$ cat src/rtl/td4_sequencer.sv
// TD4-class 4-bit sequencer: fetches from an external 16x8 ROM at PC and executes
// one instruction per enable, either at a divided run rate or on a step edge.
module td4_sequencer #(
    parameter int unsigned CLK_DIV = 1
) (
    input  logic       clock,
    input  logic       reset,
    input  logic       run,
    input  logic       step,
    output logic [3:0] rom_address,
    input  logic [7:0] rom_data,
    input  logic [3:0] in_port,
    output logic [3:0] out_port,
    output logic       carry,
    output logic       retire
);

    localparam int unsigned      DIV_W    = (CLK_DIV > 1) ? $clog2(CLK_DIV) : 1;
    localparam logic [DIV_W-1:0] DIV_LAST = DIV_W'(CLK_DIV - 1);

    localparam logic [3:0] OP_ADD_A = 4'b0000;
    localparam logic [3:0] OP_ADD_B = 4'b0101;
    localparam logic [3:0] OP_MOV_AI = 4'b0011;
    localparam logic [3:0] OP_MOV_BI = 4'b0111;
    localparam logic [3:0] OP_MOV_AB = 4'b0001;
    localparam logic [3:0] OP_MOV_BA = 4'b0100;
    localparam logic [3:0] OP_IN_A  = 4'b0010;
    localparam logic [3:0] OP_IN_B  = 4'b0110;
    localparam logic [3:0] OP_OUT_I = 4'b1011;
    localparam logic [3:0] OP_OUT_B = 4'b1001;
    localparam logic [3:0] OP_JMP   = 4'b1111;
    localparam logic [3:0] OP_JNC   = 4'b1110;

    logic [3:0]       r_pc;
    logic [3:0]       r_a;
    logic [3:0]       r_b;
    logic             r_c;
    logic [3:0]       r_out;
    logic [DIV_W-1:0] r_div;
    logic             r_step_d;
    logic             r_retire;

    logic             w_exec_en;
    logic [3:0]       w_op;
    logic [3:0]       w_im;
    logic [3:0]       w_src;
    logic [4:0]       w_sum;
    logic [3:0]       w_pc_next;
    logic [3:0]       w_a_next;
    logic [3:0]       w_b_next;
    logic [3:0]       w_out_next;
    logic             w_c_next;

    assign w_op = rom_data[7:4];
    assign w_im = rom_data[3:0];

    // Step edges only count in step mode; the divider alone paces run mode.
    assign w_exec_en = run ? (r_div == DIV_LAST) : (step & ~r_step_d);

    always_comb begin
        w_src      = (w_op == OP_ADD_B) ? r_b : r_a;
        w_sum      = {1'b0, w_src} + {1'b0, w_im};
        w_pc_next  = r_pc + 4'd1;
        w_a_next   = r_a;
        w_b_next   = r_b;
        w_out_next = r_out;
        w_c_next   = 1'b0;
        case (w_op)
            OP_ADD_A: begin
                w_a_next = w_sum[3:0];
                w_c_next = w_sum[4];
            end
            OP_ADD_B: begin
                w_b_next = w_sum[3:0];
                w_c_next = w_sum[4];
            end
            OP_MOV_AI: w_a_next   = w_im;
            OP_MOV_BI: w_b_next   = w_im;
            OP_MOV_AB: w_a_next   = r_b;
            OP_MOV_BA: w_b_next   = r_a;
            OP_IN_A:   w_a_next   = in_port;
            OP_IN_B:   w_b_next   = in_port;
            OP_OUT_I:  w_out_next = w_im;
            OP_OUT_B:  w_out_next = r_b;
            OP_JMP:    w_pc_next  = w_im;
            OP_JNC:    w_pc_next  = r_c ? (r_pc + 4'd1) : w_im;
            default:   ;
        endcase
    end

    always_ff @(posedge clock) begin
        if (reset) begin
            r_pc     <= '0;
            r_a      <= '0;
            r_b      <= '0;
            r_c      <= 1'b0;
            r_out    <= '0;
            r_div    <= '0;
            r_step_d <= 1'b0;
            r_retire <= 1'b0;
        end else begin
            r_step_d <= step;
            r_retire <= w_exec_en;
            if (!run || r_div == DIV_LAST) begin
                r_div <= '0;
            end else begin
                r_div <= r_div + DIV_W'(1);
            end
            if (w_exec_en) begin
                r_pc  <= w_pc_next;
                r_a   <= w_a_next;
                r_b   <= w_b_next;
                r_c   <= w_c_next;
                r_out <= w_out_next;
            end
        end
    end

    assign rom_address = r_pc;
    assign out_port    = r_out;
    assign carry       = r_c;
    assign retire      = r_retire;

endmodule

$ cat config.mk
export PLATFORM = ihp-sg13g2
export DESIGN_NAME = td4_sequencer
export DESIGN_NICKNAME = d
export VERILOG_FILES = /design/src/rtl/td4_sequencer.sv
export SDC_FILE = /design/constraint.sdc
export NUM_CORES = 1
export LEC_CHECK = 0
export BUFFER_PORTS_ARGS = -buffer_cell sg13g2_buf_2
export CAP_MARGIN = 20
export CORE_AREA = 17 17 93 96
export CTS_BUF_LIST = sg13g2_buf_8
export CTS_CLUSTER_DIAMETER = 120
export DETAILED_ROUTE_END_ITERATION = 7
export DIE_AREA = 0 0 110 113
export GPL_TIMING_DRIVEN = 0
export MAX_ROUTING_LAYER = Metal4
export PLACE_DENSITY = 0.66
export SYNTH_ARGS = -nofsm -noshare
export SYNTH_HDL_FRONTEND = slang
export SYNTH_SLANG_ARGS = --single-unit
$ cat constraint.sdc
create_clock -name clock -period 1.62 [get_ports clock]
set_input_delay 0.405 -clock clock [delete_from_list [all_inputs] [get_ports clock]]
set_output_delay 0.405 -clock clock [all_outputs]
set_load 0.02 [all_outputs]
## After elaboration in Yosys (flattened, before gate mapping)

Index checks and enable logic that the tools add are counted.

| cells by class | value |
|---|---|
| add/sub/neg operators | 3 |
| equal/unequal tests | 11 |
| multiplexer cells | 8 |
| bitwise operators | 3 |
| reductions and logical operators | 11 |

Operator list:

| cell | count |
|---|---|
| 4-bit one-hot mux with 4 select lines | 2 |
| 4-bit by 3-bit equality test with 1-bit output (second input constant) | 4 |
| 4-bit equality test (second input constant) | 4 |
| 4-bit one-hot mux with 2 select lines | 2 |
| 4-bit by 2-bit equality test with 1-bit output (second input constant) | 2 |
| 4-bit 2-to-1 mux | 2 |
| 4-bit nonzero test | 2 |
| 2-bit AND reduction | 3 |
| 4-bit by 4-bit adder with 5-bit output | 1 |
| 4-bit by 1-bit adder with 4-bit output (second input constant) | 1 |
| 4-bit by 1-bit equality test with 1-bit output (second input constant) | 1 |
| 4-bit logical NOT | 1 |
| 2-bit OR reduction | 2 |
| 1-bit 2-to-1 mux | 2 |
| 1-bit inverter | 2 |
| 2-bit nonzero test | 1 |
| 1-bit adder (second input constant) | 1 |
| 1-bit AND | 1 |
| 1-bit logical NOT | 1 |
| 1-bit logical OR | 1 |

| storage, ports and cells | value |
|---|---|
| flip-flop bits (word level) | 20 |
| output and inout bits | 10 |
| word-level logic and storage cells | 44 |

## Longest topological paths before layout

Gate-level depths: netlist of the first run.

| depth | value |
|---|---|
| depth after elaboration | 4 |
| mapped depth | 8 |
| gate-level depth less buffers | 6 |

## Least setup slack after synthesis of the first run

Ideal clock, no wire load.

| timing path | value |
|---|---|
| path kind | input port to flip-flop |
| start | input rom_data[7] |
| end | register r_b[3] |
| setup time | 0.124 ns |
| arrival | 1.235 ns |
| setup slack | 0.261 ns |
| cell stages on the path | 7 |
| buffers on the path | 1 |
| cell sequence | or2_1 buf_4 or4_1 and3_1 a221oi_1 xnor2_1 o21ai_1 |

| between the ends | value |
|---|---|
| word-level cells in the longest chain between the ends | 4 |

RTL lines:

| element | RTL line | RTL |
|---|---|---|
| from (decl) | 11 | `input logic [7:0] rom_data,` |
| 4-bit by 3-bit equality test with 1-bit output | 61, 68 |  |
| 4-bit 2-to-1 mux | 61 | `w_src = (w_op == OP_ADD_B) ? r_b : r_a;` |
| 4-bit by 4-bit adder with 5-bit output | 62 | `w_sum = {1'b0, w_src} + {1'b0, w_im};` |
| 4-bit one-hot mux with 4 select lines | 68 | `case (w_op)` |
| to (signal assigned) | 112 | `r_b <= w_b_next;` |
| to (decl) | 36 | `logic [3:0] r_b;` |

Several ways; a longest one is shown, not always the timed one.
A chain may end at the register's enable or synchronous reset.

## Final worst setup path of the first run

| timing path | value |
|---|---|
| start | input rom_data[0] |
| end | register r_b[3] |

| between the ends | value |
|---|---|
| word-level cells in the longest chain between the ends | 2 |

RTL lines:

| element | RTL line |
|---|---|
| 4-bit by 4-bit adder with 5-bit output | 62 |
| 4-bit one-hot mux with 4 select lines | 68 |

No other way between the ends.

==> reports/metrics.cfg, run 1 <==
[die]
die_h_um = 113
row_count = 20
dieArea_mm2 = 0.0124
die_x_um = 110
core_mm2 = 0.00570
num_tap_cells = 0
ios = 26
initial_core_util = 0.483

[critical_path]
cp.arrival_ns = 1.54
worstPathRequired_ns = 1.64
cp_max_fo = 8
setup.worst_path.start_class = input port
path_class = in -> reg
end_kind = flip-flop

[placed_design]
numPortBuffers = 24
dp_hpwl_um = 4450
dp_slack_ns = -0.128
place.gp.congestion = 0.578

[logic_synthesis]
synthFlopType = dfrbpq_1
yosysTopAreaCell = dfrbpq_1
synthXorXnorAreaFrac = 0.0369
synth_area_leaders = dfrbpq_1, o21ai_1, a21oi_1, nand2_1, nor2_1
syn_area_mm2 = 0.00275
synth-simple-area-share = 0.305
ys_warn_count = 1
synth.avg_cell_area_um2 = 13.3
synth-compound-area-share = 0.196
synth.top_cell.area_share = 0.356
synth_cell_types = 29
synth_comb_area_leader = simple AND/OR/NAND/NOR gates
synth_seq_cells = 20
muxShareOfSynthArea = 0.0462
synth_cells = 207
ys_seq_area_frac = 0.356

[pwr]
power.internal_mw = 1.01
p_leak_nw = 162
p_seq_frac = 0.565
power.density_mw_per_mm2 = 384
p_clk_frac = 0.282
net-switching-power_mw = 0.257
p_sw_frac = 0.202
ir_drop_v = 0.00300
power_frac_comb = 0.153

[cells_and_area]
final_cell_mix = o21ai_1, buf_2, dfrbpq_1, tiehi, nand2_1
final_nets = 284
drive_gt1_frac = 0.135
syn2layout_area_growth_pct = 20.3
multi_input_area_mm2 = 0.00161
nFillCells = 347
n_antenna_cell = 0
seq_area_um2 = 980

[sta]
drv_fanout = 0
final.setup.worst_slack_ns = 0.100
maxSlewViolCount = 0
rsz0062_at_grt = no
finalCriticalPeriod_ns = 1.52
hold_ws_ns = 0.301
timing.slew.headroom = 0.883
finalHoldViolations = 0
fmax_mhz = 658
worst_pin_slew_ns = 0.292
clock-skew-final_ns = 0.00317
period_share = 0.938
finalSetupViolCount = 0
tns_ns = 0

[cts]
clk_pin_slew_ns = 0.03
htree_num_levels = 2
root_buffer = buf_8
cts_made_buffers = 5
clkSinkCount = 20
clk_latency_ns = 0.14
cts_tree = done
cts.path.max_buffers = 2
holdBufCountCts = 0

[grt]
grt_pass1_wl_um = 9230
antenna_found_initial = 0
grt_max_degree = 9
grt_overflow_total = 0
grt_pass1_vias = 1541
grt_use_total = 0.0944

[drt]
route.detailed.drc = 0
vias = 1522
drtAntennaViolNets = 0
routed_wl_um = 5670
vias_per_cell = 5.72
dr.pass1.iters = 4
drt_iter0_markers = 89
wl_per_cell_um = 21.3

[run_status]
status = completed

[hold_path]
hold_class = reg -> reg

[run]
maxCapViolCount = 0

==> sequential cells by signal (all words and copies together) (netlist names) <==
name,count
rom_address,4
r_b,4
retire,1
carry,1
r_a,4
r_div,1
out_port,4
r_step_d,1
==> worst max-delay path, cell delays in order <==
cell	delay [ns]
buf_4	0.07
buf_1	0.15
and2_1	0.17
or4_1	0.17
and3_1	0.09
a221oi_1	0.13
buf_2	0.12
xnor2_1	0.14
o21ai_1	0.09
==> per-stage QoR <==
stage / total power, mW / cells / util / instance area [um^2]
finish: 1.27 / 266 / 0.581 / 3310
detailed placement: 0.913 / 259 / 0.557 / 3170
floorplan: 0.849 / 226 / - / 2890
CTS: 1.27 / 264 / 0.577 / 3290
global placement: 0.906 / 250 / 0.545 / 3110
global route: 1.33 / 266 / 0.581 / 3310
==> power by group through the flow <==
stage                     Combinational [mW]  Sequential [mW]  Clock, mW
after detailed placement               0.191            0.722          0
after CTS                              0.191            0.716      0.367
after global routing                   0.218            0.718      0.392
final                                  0.195            0.717      0.357
after floorplan                        0.124            0.724          0
after global placement                 0.184            0.722          0
==> cells by family after synthesis <==
logic type                Yosys count
and+or+nand+nor                    97
muxes                               7
DFF                                20
buffers and inverters              19
AOI/OAI and AO/OA                  55
other                               2
xor gates and xnor gates            7
==> final timing paths <==
path	to	slack [ns]	cells after the start	from
worst max-delay path	r_b[3]$_SDFFE_PP0P_	0.10	9	rom_data[0]
worst min-delay path	out_port[2]$_SDFFE_PP0P_	0.30	2	out_port[2]$_SDFFE_PP0P_
worst max register to register	carry$_SDFFE_PP0P_	0.26	8	r_step_d$_SDFF_PP0_
worst min register to register	out_port[2]$_SDFFE_PP0P_	0.30	2	out_port[2]$_SDFFE_PP0P_
==> Yosys cell counts (3+ instances only) <==
library cell	n
nor2b_1	13
nor2_1	18
dfrbpq_1	20
a21oi_1	17
nand3_1	12
o21ai_1	27
xnor2_1	4
buf_4	3
mux2_1	7
and2_1	8
nand2_1	19
buf_1	9
nor3_1	9
a221oi_1	5
xor2_1	3
nand2b_1	7
inv_1	6
a22oi_1	5
==> final cells by class <==
cell class,instances,share of cell area
repair buffers,35,0.0911
flip-flops and latches,20,0.296
clock buffers,5,0.0357
multi-input cells,166,0.485
plain buffers,13,0.0357
tie cells,21,0.0461
inverters,6,0.00987
==> routing by layer <==
layer   vias to the layer above  track usage  wire (um)
Metal4                        0            0        110
Metal2                      668        0.167       2940
Metal1                      834            -          -
Metal5                        -            -          0
Metal3                       20        0.110       2620
==> timing repair <==
action	4_1_cts	5_1_grt
setup endpoints to repair	0	3
resized for setup	0	1
setup buffers	0	2
No activity file was read; power rests on OpenSTA's default activity.
==> inputs of run 2 (changes only) <==
Settings changed: PLACE_DENSITY 0.66 to default, PLACE_DENSITY_LB_ADDON from default to 0.08.
==> run 2 against run 1 <==
Compared with the run above:
- clock skew about the same
- worst setup slack gained 0.0046 ns
- largest power group unchanged
- clock power is 2% lower
- global-route usage is 0.14 points lower
- critical endpoint is now rom_address[2]$_SDFFE_PP0P_
- via count rose by 4.5%
- combinational power hardly changed
- worst hold slack worse by 0.0014 ns
- die area is the same
- highest routed layer unchanged
- critical path type unchanged
==> reports/metrics.cfg, run 2 (synthesis results as in run 1) <==
[grt]
antenna_found_initial = 0  ; unchanged
grt_overflow_total = 0  ; unchanged
grt_use_total = 0.0930  ; -0.00142
grt_max_degree = 9  ; unchanged
grt_pass1_wl_um = 9070  ; -1.7%
grt_pass1_vias = 1581  ; +2.6%

[cts]
cts.path.max_buffers = 2  ; unchanged
root_buffer = buf_8
clk_pin_slew_ns = 0.02  ; about the same
htree_num_levels = 2  ; unchanged
cts_made_buffers = 5  ; unchanged
cts_tree = done
clkSinkCount = 20  ; unchanged
clk_latency_ns = 0.14  ; about the same

[critical_path]
rrSetupSlack_ns = 0.33  ; +0.07 ns
cp_slowest_cell = buf_1
path_delay_family = buffers and inverters
path_cells = buf_2 -> buf_2 -> buf_1 -> nand3_1 -> a21oi_1 -> buf_1 -> buf_1 -> nor2b_1 -> o21ai_1 -> o21ai_1 -> and2_1
r2r_end = carry$_SDFFE_PP0P_
timing.rr.start = r_step_d$_SDFF_PP0_
path_class = in -> reg
cpPeakStageDelay_ns = 0.19  ; +0.02 ns
cp_max_fo = 8  ; unchanged
end_kind = flip-flop
path_buf_inv = 5  ; +2
path_common_cell = buf_1
r2r_cells = 8  ; unchanged
cp.arrival_ns = 1.54  ; about the same
worstPathRequired_ns = 1.65  ; about the same
setup.worst_path.start_class = input port

[drt]
route.detailed.drc = 0  ; unchanged
routed_wl_um = 5700  ; +0.46%
drtAntennaViolNets = 0  ; unchanged
drt_iter0_markers = 85  ; -4.5%
vias = 1591  ; +4.5%
vias_per_cell = 5.91  ; +3.4%
wl_per_cell_um = 21.2  ; -0.66%
dr.pass1.iters = 4  ; unchanged

[sta]
rsz0062_at_grt = no
finalSetupViolCount = 0  ; unchanged
period_share = 0.935  ; -0.00285
clock-skew-final_ns = 0.00343  ; +0.000264 ns
finalHoldViolations = 0  ; unchanged
timing.slew.headroom = 0.908  ; +0.0247
drv_fanout = 0  ; unchanged
finalCriticalPeriod_ns = 1.52  ; -0.00462 ns
tns_ns = 0  ; unchanged
fmax_mhz = 660  ; +0.31%
worst_pin_slew_ns = 0.230  ; -0.0620 ns
final.setup.worst_slack_ns = 0.105  ; +0.00462 ns
maxSlewViolCount = 0  ; unchanged

[placed_design]
placed_area_mm2 = 0.00317  ; unchanged
place.gp.congestion = 0.602  ; +4.2%
dp_hpwl_um = 4500  ; +1.1%
dp_slack_ns = -0.107  ; +0.0207 ns
numPortBuffers = 24  ; unchanged

[pwr]
p_leak_nw = 162  ; +0.30%
power.density_mw_per_mm2 = 378  ; -1.4%
p_total_mw = 1.26  ; -0.33%
ir_drop_v = 0.00289  ; -3.6%

[run]
maxCapViolCount = 0  ; unchanged

[cells_and_area]
final_common_cell = buf_2
nFillCells = 329  ; -5.2%
drive_gt1_frac = 0.141  ; +0.00593
final_area_mm2 = 0.00334  ; +1.0%
syn2layout_area_growth_pct = 21.5
fin_util = 0.587  ; +0.00605
final_nets = 287  ; +1.1%
final_cell_mix = buf_2, o21ai_1, buf_1, dfrbpq_1, tiehi
n_antenna_cell = 0  ; unchanged

[die]
ios = 26  ; unchanged
core_mm2 = 0.00570  ; unchanged
dieArea_mm2 = 0.0124  ; unchanged
row_count = 20  ; unchanged
num_tap_cells = 0  ; unchanged
initial_core_util = 0.483  ; unchanged
die_x_um = 110  ; unchanged
die_h_um = 113  ; unchanged

[hold_path]
hold_class = reg -> reg
whs_path_depth = 2  ; unchanged
hold_path_end = out_port[2]$_SDFFE_PP0P_
hold_path_startpoint = out_port[2]$_SDFFE_PP0P_

[run_status]
status = completed

## run 2: cell count changes in the layout (fill, tap and decap cells not counted), sizes merged
cell  previous run  this run
buf             53        56
## run 2: per-layer routing
layer	GRT usage	wire length, um	vias up
Metal5	-	0	-
Metal4	0.000804	478	0
Metal3	0.111	2610	84
Metal2	0.160	2610	664
Metal1	-	-	843
## run 2: where the power goes
group / switching [mW] / total (mW) / internal, mW
combinational: 0.114 / 0.197 / 0.0826
clock: 0.124 / 0.351 / 0.227
sequential: 0.0130 / 0.717 / 0.704
total: 0.251 / 1.26 / 1.01
## run 2: what timing repair did
| item | in CTS | in global routing |
|---|---|---|
| setup buffers | 0 | 5 |
| setup endpoints to repair | 0 | 5 |
| hold buffers | 0 | 0 |
| resized for setup | 0 | 2 |
## run 2: layout make-up
class / instances / area (um^2) / share of cell area
clock buffer: 5 / 118 / 0.0353
sequential: 20 / 980 / 0.293
buffer: 13 / 118 / 0.0353
inverter: 6 / 32.7 / 0.00977
multi-input combinational: 166 / 1620 / 0.484
timing repair buffer: 38 / 325 / 0.0972
tie: 21 / 152 / 0.0456
## run 2: worst max-delay path by stage
stage / start / endpoint / slack, ns / cells after the start
6_report: rom_data[5] / rom_address[2]$_SDFFE_PP0P_ / 0.10 / 11
5_1_grt: rom_data[5] / rom_address[2]$_SDFFE_PP0P_ / 0.03 / 11
4_1_cts: rom_data[5] / r_a[2]$_SDFFE_PP0P_ / 0.04 / 9
3_5_place_dp: rom_data[5] / r_a[2]$_SDFFE_PP0P_ / -0.11 / 9
3_3_place_gp: rom_data[7] / r_b[3]$_SDFFE_PP0P_ / -0.03 / 8
2_1_floorplan: rom_data[7] / r_b[3]$_SDFFE_PP0P_ / 0.26 / 7
## run 2: through the flow
| step | std cells | hold slack, ns |
|---|---|---|
| 6_report | 269 | 0.300 |
| 5_1_grt | 269 | 0.328 |
| 4_1_cts | 264 | 0.305 |
| 3_5_place_dp | 259 | 0.298 |
| 3_3_place_gp | 250 | 0.299 |
| 2_1_floorplan | 226 | 0.328 |
## run 2: worst register-to-register path, stage delays in order (launching register included)
cell	delay, ns
dfrbpq_1	0.16
nand2b_1	0.09
mux2_1	0.12
buf_4	0.08
buf_1	0.16
nor4_2	0.20
nand3_1	0.11
and2_1	0.09
a221oi_1	0.13
